==> src/rtl/snn_cfg_pkg.sv <==
// Shared types and constants for the SNN configuration loader.
package snn_cfg_pkg;

  typedef enum logic [2:0] {
    ST_IDLE,
    ST_RECV,
    ST_CHECK,
    ST_COMMIT,
    ST_DONE
  } state_e;

  localparam int          NUM_PARAMS_DEF  = 15;
  localparam logic [7:0]  HEADER_DEF      = 8'hA5;
  localparam int          TIMEOUT_CYC_DEF = 255;

  // Fixed network register map; second-layer weights are 3x3 row-major from base.
  localparam logic [3:0] ADDR_THRESHOLD = 4'd0;
  localparam logic [3:0] ADDR_LEAK      = 4'd1;
  localparam logic [3:0] ADDR_REFRAC    = 4'd2;
  localparam logic [3:0] ADDR_W1_BASE   = 4'd3;
  localparam logic [3:0] ADDR_W2_BASE   = 4'd6;

endpackage

==> src/rtl/snn_cfg_loader.sv <==
// Buffers one checksummed parameter frame from a byte stream, then commits it
// into the network register file one write per cycle while holding spikes off.
module snn_cfg_loader
  import snn_cfg_pkg::*;
#(
  parameter int         NUM_PARAMS  = NUM_PARAMS_DEF,
  parameter logic [7:0] HEADER      = HEADER_DEF,
  parameter int         TIMEOUT_CYC = TIMEOUT_CYC_DEF
) (
  input  logic       clk,
  input  logic       rst_n,
  input  logic       in_valid,
  input  logic [7:0] in_data,
  output logic       in_ready,
  output logic [3:0] cfg_addr,
  output logic [7:0] cfg_data,
  output logic       cfg_we,
  output logic       net_hold,
  output logic       busy,
  output logic       done,
  output logic       error
);

  localparam int TMO_W = $clog2(TIMEOUT_CYC + 1);
  localparam logic [3:0]       IDX_LAST = 4'(NUM_PARAMS - 1);
  localparam logic [TMO_W-1:0] TMO_LAST = TMO_W'(TIMEOUT_CYC - 1);

  state_e           state_q, state_d;
  logic [3:0]       idx_q, idx_d;
  logic [7:0]       sum_q, sum_d;
  logic [TMO_W-1:0] tmo_q, tmo_d;
  logic             error_q, error_d;
  logic [7:0]       buf_q [NUM_PARAMS];
  logic [7:0]       buf_d [NUM_PARAMS];
  logic             xfer;

  assign xfer = in_valid & in_ready;

  always_ff @(posedge clk or negedge rst_n) begin
    if (!rst_n) begin
      state_q <= ST_IDLE;
      idx_q   <= '0;
      sum_q   <= '0;
      tmo_q   <= '0;
      error_q <= 1'b0;
    end else begin
      state_q <= state_d;
      idx_q   <= idx_d;
      sum_q   <= sum_d;
      tmo_q   <= tmo_d;
      error_q <= error_d;
    end
  end

  // Payload storage needs no reset; it is always overwritten before commit.
  always_ff @(posedge clk) begin
    buf_q <= buf_d;
  end

  always_comb begin
    state_d = state_q;
    idx_d   = idx_q;
    sum_d   = sum_q;
    tmo_d   = tmo_q;
    error_d = error_q;
    buf_d   = buf_q;
    case (state_q)
      ST_IDLE: begin
        if (xfer && in_data == HEADER) begin
          state_d = ST_RECV;
          error_d = 1'b0;
          idx_d   = '0;
          sum_d   = '0;
          tmo_d   = '0;
        end
      end
      ST_RECV, ST_CHECK: begin
        if (xfer) begin
          tmo_d = '0;
          if (state_q == ST_RECV) begin
            buf_d[idx_q] = in_data;
            sum_d        = sum_q + in_data;
            idx_d        = idx_q + 4'd1;
            if (idx_q == IDX_LAST) state_d = ST_CHECK;
          end else if (in_data == sum_q) begin
            state_d = ST_COMMIT;
            idx_d   = '0;
          end else begin
            state_d = ST_IDLE;
            error_d = 1'b1;
          end
        end else if (tmo_q == TMO_LAST) begin
          // This idle cycle is the TIMEOUT_CYC-th in a row: abandon the frame.
          state_d = ST_IDLE;
          error_d = 1'b1;
          tmo_d   = '0;
        end else begin
          tmo_d = tmo_q + 1'b1;
        end
      end
      ST_COMMIT: begin
        idx_d = idx_q + 4'd1;
        if (idx_q == IDX_LAST) state_d = ST_DONE;
      end
      ST_DONE:  state_d = ST_IDLE;
      default:  state_d = ST_IDLE;
    endcase
  end

  // Outputs decode registered state only, so nothing from in_* reaches cfg_*.
  always_comb begin
    in_ready = (state_q == ST_IDLE) || (state_q == ST_RECV) || (state_q == ST_CHECK);
    cfg_we   = (state_q == ST_COMMIT);
    net_hold = (state_q == ST_COMMIT);
    busy     = (state_q != ST_IDLE);
    done     = (state_q == ST_DONE);
    error    = error_q;
    cfg_addr = '0;
    cfg_data = '0;
    if (state_q == ST_COMMIT) begin
      cfg_addr = idx_q;
      cfg_data = buf_q[idx_q];
    end
  end

endmodule

==> config.mk <==
export PLATFORM = asap7
export DESIGN_NAME = snn_cfg_loader
export DESIGN_NICKNAME = d
export VERILOG_FILES = /design/src/rtl/snn_cfg_pkg.sv /design/src/rtl/snn_cfg_loader.sv
export SDC_FILE = /design/constraint.sdc
export NUM_CORES = 1
export LEC_CHECK = 0
export BUFFER_PORTS_ARGS = -buffer_cell BUFx2_ASAP7_75t_R
export CORE_ASPECT_RATIO = 0.5
export CORE_UTILIZATION = 46
export CORNER = BC
export DETAILED_ROUTE_END_ITERATION = 8
export PLACE_DENSITY = 0.67
export SYNTH_ARGS = -nofsm -noshare
export SYNTH_HDL_FRONTEND = slang
export SYNTH_SLANG_ARGS = --single-unit
==> constraint.sdc <==
# times in ps, capacitances in fF
create_clock -name clk -period 370 [get_ports clk]
set_clock_uncertainty 10 [all_clocks]
set_input_delay 111 -clock clk [delete_from_list [all_inputs] [get_ports clk]]
set_output_delay 111 -clock clk [all_outputs]
set_load 0.5 [all_outputs]
==> flow_summary_export.csv, run 1 <==
group,metric,value,unit
synthesis,synth_top_area_cell,"DFFHQNx1",
clocking,cts_tree,"built",
clocking,clk_pin_slew_worst_paths,11,ps
clocking,clk_latency,62,ps
synthesis,synth_top_area_share,31.9,%
route,routedWlPerCell,2.36,um
route,wl,2340,um
floorplan,core,235,um2
timing,final_hold_viol_count,0,
timing,max-slew-margin-rel,62.7,%
synthesis,synth_ff_type,"DFFHQNx1",
timing,setup_violations,8,
placed_design,port-buffer-count,28,
worst_setup_path,crit_fanout,15,
placed_design,dp.cells,948,
worst_setup_path,arrival,259,ps
final_layout,drive_above_1_share,32.2,%
pwr,ir_worst_vdd,0.0102,V
route,wl_m2,1010,um
synthesis,syn_area,110,um2
timing,max_freq,2630,MHz
floorplan,start_util,46.6,%
clocking,htreeDepth,4,
global_routing,first_global_vias,6728,
synthesis,avgSynthCellArea,0.127,um2
route,via_per_inst,7.79,
final_layout,antenna_cells,0,
synthesis,synth_cell_types,36,
global_routing,overflow,0,
status,status,"finished, violations left",
floorplan,die_area,308,um2
synthesis,ys_top_cells_by_count,"DFFHQNx1 (120), NAND2x1 (109), AO21x1 (94)",
final_layout,nNetsFinal,910,
synthesis,synthCells,866,
floorplan,num_rows,40,
floorplan,top_level_ports,29,
synthesis,synth-seq-cells,144,
final_layout,finalNonFillerCells,991,
route,wl_m3,1040,um
floorplan,dieWidth,23.8,um
clocking,cts.path.max_buffers,2,
route,m4WireLength,246,um
pwr,power.density,25900,nW/um2
timing,rsz0062_at_grt,"true",
synthesis,synth_area_leaders,"DFFHQNx1 (32%), NAND2x1 (8.7%), DFFASRHQNx1 (8.3%)",
route,ant_nets,0,
synthesis,yosysMostFrequentCell,"DFFHQNx1",
timing,layout_min_cycle_time,380,ps
global_routing,grt_max_degree,25,
final_layout,area_growth,11.5,%
route,drc,0,
placed_design,hpwl,1470,um
clocking,cts_root_buf,"BUFx8",
global_routing,grt_pass1_wl,3620,um
min_path,hp-class,"flip-flop to flip-flop",
status,violations,"negative setup slack",
pwr,power.leakage,78.9,nW
placed_design,finalWeightedCongestion,0.575,
floorplan,die_h,12.9,um
clocking,cts_inserted_buffers,17,
route,dr.pass1.iters,4,
route,num_vias,7721,
synthesis,yosysWarnings,1,
final_layout,n_fill_cell,1179,
route,drt_iter0_markers,147,
timing,tightest_slew,119,ps
final_layout,final_core_util,52.0,%
worst_setup_path,crit_path_end_kind,"output pin",
timing,min_period_over_period,103,%
worst_setup_path,critPathKind,"flip-flop to output pin",
worst_setup_path,cp-start-kind,"flip-flop",
synthesis,async_flop_share,16.7,%
synthesis,synth-seq-area-share,40.2,%
timing,slew_violations,0,
global_routing,grt_use_total,9.37,%
worst_setup_path,required,249,ps
timing,timing.final.ws_setup,-10.3,ps
run,drv_cap,0,
clocking,cts.sinks,144,
report_power, final:
group	leakage (nW)	switching (mW)	internal, mW
clock network	7.39	0.305	0.525
logic	52.6	0.613	0.712
registers	18.9	0.148	0.864
through the flow:
step / instance area [um2] / setup TNS, ps / hold slack (ps) / setup WS [ps] / total power [mW]
finish: 122 / -58.3 / 32.5 / -10.3 / 3.17
global route: 122 / -108 / 35.2 / -15.6 / 3.26
CTS: 122 / -36.0 / 32.9 / -7.07 / 3.16
detailed placement: 112 / 0 / 32.0 / 44.5 / 2.27
global placement: 112 / 0 / 32.3 / 47.6 / 2.26
floorplan: 111 / 0 / 29.9 / 37.9 / 2.12
cell usage in the layout (no fill, tap or decap), drive strengths merged:
master,instances
XNOR2,6
CKINVDC,2
AO21,96
INV,83
BUF,87
OAI22,8
OA211,58
AND5,2
AO221,5
AND4,5
OA222,1
NOR2,72
AND2,27
OR2,8
OA31,1
OA21,71
TIEHI,24
AO22,1
AO222,1
XOR2,12
OAI21,13
NAND2,110
DFFHQN,120
AOI21,2
OR3,29
OR5,2
MAJ,5
FA,1
AND3,28
OR4,7
DFFASRHQN,24
flip-flops by register name, indices dropped and copies added, names as in the netlist:
| signal | cells |
|---|---|
| buf_q | 120 |
| sum_q | 8 |
| tmo_q | 8 |
| idx_q | 4 |
| state_q | 3 |
| error | 1 |
critical path: stages, from the launching register on:
cell and delay, ps:
DFFASRHQNx1 45, BUFx3 20, BUFx6f 14, BUFx16f 17, OA211x2 22, OR3x1 20, OA211x2 25, OA21x2 18
BUFx2 13
timing repair:
action,in CTS,in global routing
hold endpoints to repair,0,0
cloned,4,2
setup endpoints to repair,8,8
hold buffers,0,0
setup buffers,4,2
gates resized for setup,14,7
pin swaps,2,11
final cells by class:
| type | instances | area, um2 | area share (%) |
|---|---|---|---|
| Sequential cell | 144 | 44.1 | 36.1 |
| Clock buffer | 22 | 6.53 | 5.35 |
| Inverter | 75 | 3.32 | 2.72 |
| Tap cell | 80 | 2.33 | 1.91 |
| Timing Repair Buffer | 65 | 6.90 | 5.65 |
| Multi-Input combinational cell | 571 | 56.4 | 46.2 |
| Clock inverter | 10 | 1.47 | 1.21 |
| Tie cell | 24 | 1.05 | 0.860 |
cells by family (layout without fill, tap and decap cells):
| family | after synthesis | count (layout) | share of synthesized area [%] |
|---|---|---|---|
| AND/OR/NAND/NOR | 290 | 290 | 23.6 |
| buffers and inverters | 150 | 172 | 8.28 |
| adder cells (fa/ha/maj) | 6 | 6 | 0.785 |
| XOR/XNOR | 18 | 18 | 2.63 |
| other | 1 | 24 | 0.0399 |
| AO/OA/AOI/OAI | 257 | 257 | 24.4 |
| flip-flops | 144 | 144 | 40.2 |
layer usage:
metal  global-route usage (%)  part of all wire (%)  vias to the layer above
M5                       2.02                   1.7                        0
M3                       17.1                    45                      442
M6                          0                     0                        0
M4                       2.77                    11                       45
M7                          0                     0                        -
M2                       24.1                    43                     4299
M1                          -                     -                     2935
worst paths after layout:
check | startpoint | end | slack, ps | cells after the start
worst min-delay path | sum_q[7] | sum_q[7] | 33 | 1
worst min register to register | sum_q[7] | sum_q[7] | 33 | 1
worst max-delay path | idx_q[1] | cfg_data[6] | -10 | 8
min in group asynchronous | rst_n | tmo_q[3] | 54 | 1
worst max register to register | state_q[2] | tmo_q[4] | 98 | 7
max in group asynchronous | rst_n | idx_q[2] | 273 | 1
No activity file was read; power rests on OpenSTA's default activity.
==> inputs of run 2 (changes only) <==
Clock period 370 ps to 420 ps, I/O delays scaled along.
==> run 2 against run 1 <==
Against the previous run: the flow now finishes without violations; global-route usage decreased by 0.57 points; critical path depth fell by 2; sequential share of layout area increased by 1.2 points; combinational power shrank 19%; first-iteration DRC count increased by 26%; count of clock-buffer cells in the layout is 4 higher; critical path type unchanged; register-to-register slack better by 33 ps; clock power is 8.9% lower; die area is the same; core utilization down 1.6 points; cell area is 3.1% lower.
==> flow_summary_export.csv, run 2 (synthesis gave the netlist of run 1 again) <==
group,metric,value,unit
route,ant_nets,0,
final_layout,drive_above_1_share,30.1,%
route,via_per_inst,7.72,
pwr,power.density,23000,nW/um2
worst_setup_path,crit_chain,"BUFx3 > NAND2x1 > OAI22x1 > OA211x2 > OA21x2 > BUFx2",
worst_setup_path,critical_path.slowest_cell,"DFFASRHQNx1",
min_path,hp-class,"flip-flop to flip-flop",
final_layout,largest_reg_flops,120,
timing,setup_tns,0,ps
floorplan,num_rows,40,
pwr,seqPwrFrac,32.7,%
global_routing,grt_use_total,8.80,%
global_routing,overflow,0,
worst_setup_path,crit_fanout,18,
route,wl_m2,915,um
global_routing,first_global_vias,6616,
final_layout,largestRegisters,"buf_q (120), sum_q (8), tmo_q (8)",
pwr,p_comb_share,39.6,%
timing,tightest_slew,122,ps
route,wl_m3,1060,um
status,status,"complete, no violations",
pwr,p_int,1.83,mW
clocking,clk_latency,59,ps
pwr,p_sw,0.900,mW
global_routing,grt_max_degree,35,
route,drt_iter0_markers,185,
pwr,total_power,2.73,mW
final_layout,mostFrequentLayoutCell,"DFFHQNx1",
floorplan,dieWidth,23.8,um
global_routing,grt_pass1_wl,3410,um
floorplan,core,235,um2
run,drv_cap,0,
pwr,p_clk_share,27.7,%
worst_setup_path,cp-start-kind,"flip-flop",
clocking,ctsResizeCount,0,
placed_design,port-buffer-count,28,
timing,hold_slack,32.8,ps
timing,setup_violations,0,
final_layout,area_growth,8.01,%
placed_design,finalWeightedCongestion,0.564,
worst_setup_path,regToRegSetupSlack,131,ps
final_layout,regMostFlops,"buf_q",
placed_design,hpwl,1410,um
final_layout,finalNonFillerCells,967,
route,wl,2190,um
timing,final_hold_viol_count,0,
clocking,clk_pin_slew_worst_paths,10,ps
worst_setup_path,cpPeakStageDelay,61,ps
clocking,holdBufCountCts,0,
route,m4WireLength,185,um
clocking,cts_inserted_buffers,17,
timing,rsz0062_at_grt,"false",
worst_setup_path,arrival,276,ps
clocking,cts.path.max_buffers,2,
route,dr.pass1.iters,4,
floorplan,die_area,308,um2
timing,max_freq,2430,MHz
route,drc,0,
timing,max-slew-margin-rel,61.8,%
clocking,cts.sinks,144,
floorplan,die_h,12.9,um
worst_setup_path,crit_path_end_kind,"output pin",
clocking,cts_root_buf,"BUFx8",
final_layout,nNetsFinal,886,
timing,layout_min_cycle_time,412,ps
pwr,switching_share,33.0,%
timing,min_period_over_period,98.1,%
worst_setup_path,critPathKind,"flip-flop to output pin",
final_layout,final_cell_mix,"DFFHQNx1 (120), NAND2x1 (109), AO21x1 (94)",
clocking,cts_setup_buffers,0,
route,routedWlPerCell,2.26,um
timing,slew_violations,0,
floorplan,start_util,46.6,%
pwr,power.leakage,74.7,nW
route,num_vias,7468,
clocking,htreeDepth,4,
pwr,ir_worst_vdd,0.0129,V
placed_design,dp.cells,935,
floorplan,top_level_ports,29,
final_layout,n_fill_cell,1166,
final_layout,antenna_cells,0,
worst_setup_path,required,284,ps
clocking,cts_tree,"built",
[run 2: cell types whose count changed in the layout (fill, tap and decap cells not counted), sizes merged]
cell	previous run	this run
BUF	87	67
INV	83	81
CKINVDC	2	0
[run 2: path summary, 6_finish.rpt]
check,start,to,cells past startpoint
setup / recovery,idx_q[1],cfg_data[3],6
hold / removal,sum_q[7],sum_q[7],1
setup reg to reg,idx_q[1],buf_q[39],5
hold reg to reg,sum_q[7],sum_q[7],1
max in group asynchronous,rst_n,idx_q[2],1
min in group asynchronous,rst_n,tmo_q[0],1
[run 2: layer usage]
layer | track usage [%] | part of all wire (%) | vias up
M1 | - | - | 2887
M5 | 1.61 | 1.2 | 0
M6 | 0 | 0 | 0
M4 | 2.23 | 8.5 | 38
M3 | 17.3 | 48 | 401
M7 | 0 | 0 | -
M2 | 21.7 | 42 | 4142
[run 2: final cells by class]
class                   count  area (um2)  share of cell area, %
inverters                  75        3.30                   2.78
tie cells                  24        1.05                  0.887
clock inverters             6       0.656                  0.554
well taps                  80        2.33                   1.97
multi-input cells         571        56.4                   47.6
flip-flops and latches    144        44.1                   37.3
clock buffers              26        7.26                   6.14
repair buffers             41        3.30                   2.78
[run 2: worst max-delay path: cells and delay by family, from the launching register on]
family	cells	cell delay [ps]
AO/OA/AOI/OAI	3	59
buffers and inverters	2	48
flip-flops	1	61
AND/OR/NAND/NOR	1	43
[run 2: metrics by stage]
| stage | utilization [%] | setup slack [ps] | instance area (um2) |
|---|---|---|---|
| final | 50.4 | 8.12 | 118 |
| after global placement | 47.0 | 63.4 | 110 |
| after detailed placement | 47.0 | 61.6 | 110 |
| after floorplan | - | 72.9 | 111 |
| after CTS | 50.4 | 13.4 | 118 |
| after global routing | 50.4 | 4.16 | 118 |
[run 2: power by group through the flow]
stage | clock, mW | sequential [mW] | combinational (mW)
finish | 0.756 | 0.892 | 1.08
global placement | 0 | 0.905 | 1.07
CTS | 0.760 | 0.893 | 1.08
detailed placement | 0 | 0.905 | 1.07
floorplan | 0 | 0.889 | 0.982
global route | 0.777 | 0.902 | 1.13
==> inputs of run 3 (changes only) <==
Clock period 420 ps to 500 ps, I/O delays scaled along.
==> run 3 against run 2 <==
Against the previous run: die area unchanged; sequential power shrank 16%; global-route usage hardly changed; combinational power shrank 17%; wire length down 0.50%; count of clock-buffer cells in the layout fell by 9; via count fell by 1.0%; non-clock buffer count down 7; final cell count is 0.72% lower; register-to-register slack improved by 65 ps; largest power group unchanged.
==> flow_summary_export.csv, run 3 (synthesis gave the netlist of run 1 again) <==
group,metric,value,unit
pwr,p_sw,0.775,mW
final_layout,drive_above_1_share,29.5,%
pwr,power.leakage,73.0,nW
timing,max_freq,2160,MHz
timing,final_hold_viol_count,0,
timing,min_period_over_period,92.6,%
clocking,cts.sinks,144,
pwr,p_comb_share,40.6,%
worst_setup_path,crit_path_end_kind,"output pin",
floorplan,core,235,um2
clocking,cts_setup_buffers,0,
global_routing,overflow,0,
final_layout,n_fill_cell,1128,
route,via_per_inst,7.70,
floorplan,top_level_ports,29,
route,drc,0,
floorplan,dieWidth,23.8,um
floorplan,die_h,12.9,um
clocking,holdBufCountCts,0,
placed_design,hpwl,1420,um
route,dr.pass1.iters,4,
timing,tightest_slew,125,ps
clocking,clk_latency,60,ps
worst_setup_path,required,340,ps
final_layout,seq_area,44.1,um2
run,drv_cap,0,
timing,rsz0062_at_grt,"false",
final_layout,area_growth,7.33,%
route,drt_iter0_markers,235,
worst_setup_path,critPathKind,"flip-flop to output pin",
pwr,switching_share,35.0,%
placed_design,dp.cells,928,
final_layout,final_cell_mix,"DFFHQNx1 (120), NAND2x1 (109), AO21x1 (94)",
final_layout,regMostFlops,"buf_q",
route,ant_nets,0,
timing,timing.final.ws_setup,37.1,ps
global_routing,grt_max_degree,51,
timing,slew_violations,0,
floorplan,num_rows,40,
timing,setup_tns,0,ps
route,num_vias,7391,
final_layout,largestRegisters,"buf_q (120), sum_q (8), tmo_q (8)",
route,wl,2180,um
pwr,seqPwrFrac,33.9,%
worst_setup_path,arrival,303,ps
pwr,ir_worst_vdd,0.00778,V
global_routing,grt_pass1_wl,3420,um
clocking,ctsResizeCount,0,
final_layout,nNetsFinal,879,
final_layout,multi_input_area,56.4,um2
pwr,p_clk_share,25.5,%
timing,hold_slack,31.8,ps
placed_design,pre_cts_slack,111,ps
clocking,cts_inserted_buffers,17,
clocking,clk_pin_slew_worst_paths,11,ps
placed_design,finalWeightedCongestion,0.548,
min_path,hp-class,"flip-flop to flip-flop",
pwr,power.density,18800,nW/um2
worst_setup_path,cp-start-kind,"flip-flop",
clocking,cts_tree,"built",
route,routedWlPerCell,2.27,um
final_layout,mostFrequentLayoutCell,"DFFHQNx1",
clocking,cts_root_buf,"BUFx8",
final_layout,largest_reg_flops,120,
clocking,htreeDepth,4,
placed_design,port-buffer-count,28,
final_layout,antenna_cells,0,
timing,layout_min_cycle_time,463,ps
floorplan,start_util,46.6,%
global_routing,grt_use_total,8.85,%
timing,setup_violations,0,
status,status,"complete, no violations",
pwr,p_int,1.44,mW
timing,max-slew-margin-rel,60.9,%
floorplan,die_area,308,um2
global_routing,first_global_vias,6524,
final_layout,finalNonFillerCells,960,
clocking,cts.path.max_buffers,2,
worst_setup_path,crit_fanout,50,
==> run 3: power by group through the flow <==
stage,logic (mW),registers [mW],clock network (mW)
floorplan,0.825,0.746,0
global placement,0.884,0.763,0
detailed placement,0.890,0.763,0
CTS,0.894,0.752,0.567
global route,0.935,0.759,0.585
finish,0.898,0.751,0.564
==> run 3: final timing paths <==
check                           startpoint          end  slack, ps  cells after the start
worst max-delay path              idx_q[1]  cfg_data[5]         37                      6
worst min-delay path              sum_q[7]     sum_q[7]         32                      1
worst max register to register  state_q[0]   buf_q[113]        196                      6
worst min register to register    sum_q[7]     sum_q[7]         32                      1
max in group asynchronous            rst_n     sum_q[5]        366                      1
min in group asynchronous            rst_n     tmo_q[3]         93                      1
==> run 3: worst max-delay path: stages (launching register included) <==
cell	delay (ps)
DFFASRHQNx1	66
BUFx6f	30
OA211x2	37
OR3x1	21
OA211x2	26
OA21x2	17
BUFx2	13
==> run 3: routing by layer <==
metal / share of wire, % / wire length (um) / track usage (%)
M2: 44 / 960 / 22.2
M3: 47 / 1020 / 17.0
M4: 7.3 / 159 / 1.96
M5: 1.7 / 36 / 2.09
M6: 0 / 0 / 0
M7: 0 / 0 / 0
==> run 3: metrics by stage <==
step	instance area (um2)	power, mW	util [%]
finish	118	2.21	50.0
global route	118	2.28	50.0
CTS	118	2.21	50.0
detailed placement	110	1.65	46.7
global placement	110	1.65	46.7
floorplan	111	1.57	-
==> run 3: cell type report <==
type / count / share of cell area, %
timing repair buffer: 34 / 2.33
clock buffer: 17 / 4.51
tie: 24 / 0.893
tap: 80 / 1.98
clock inverter: 15 / 2.06
inverter: 75 / 2.80
sequential: 144 / 37.5
multi-input combinational: 571 / 47.9
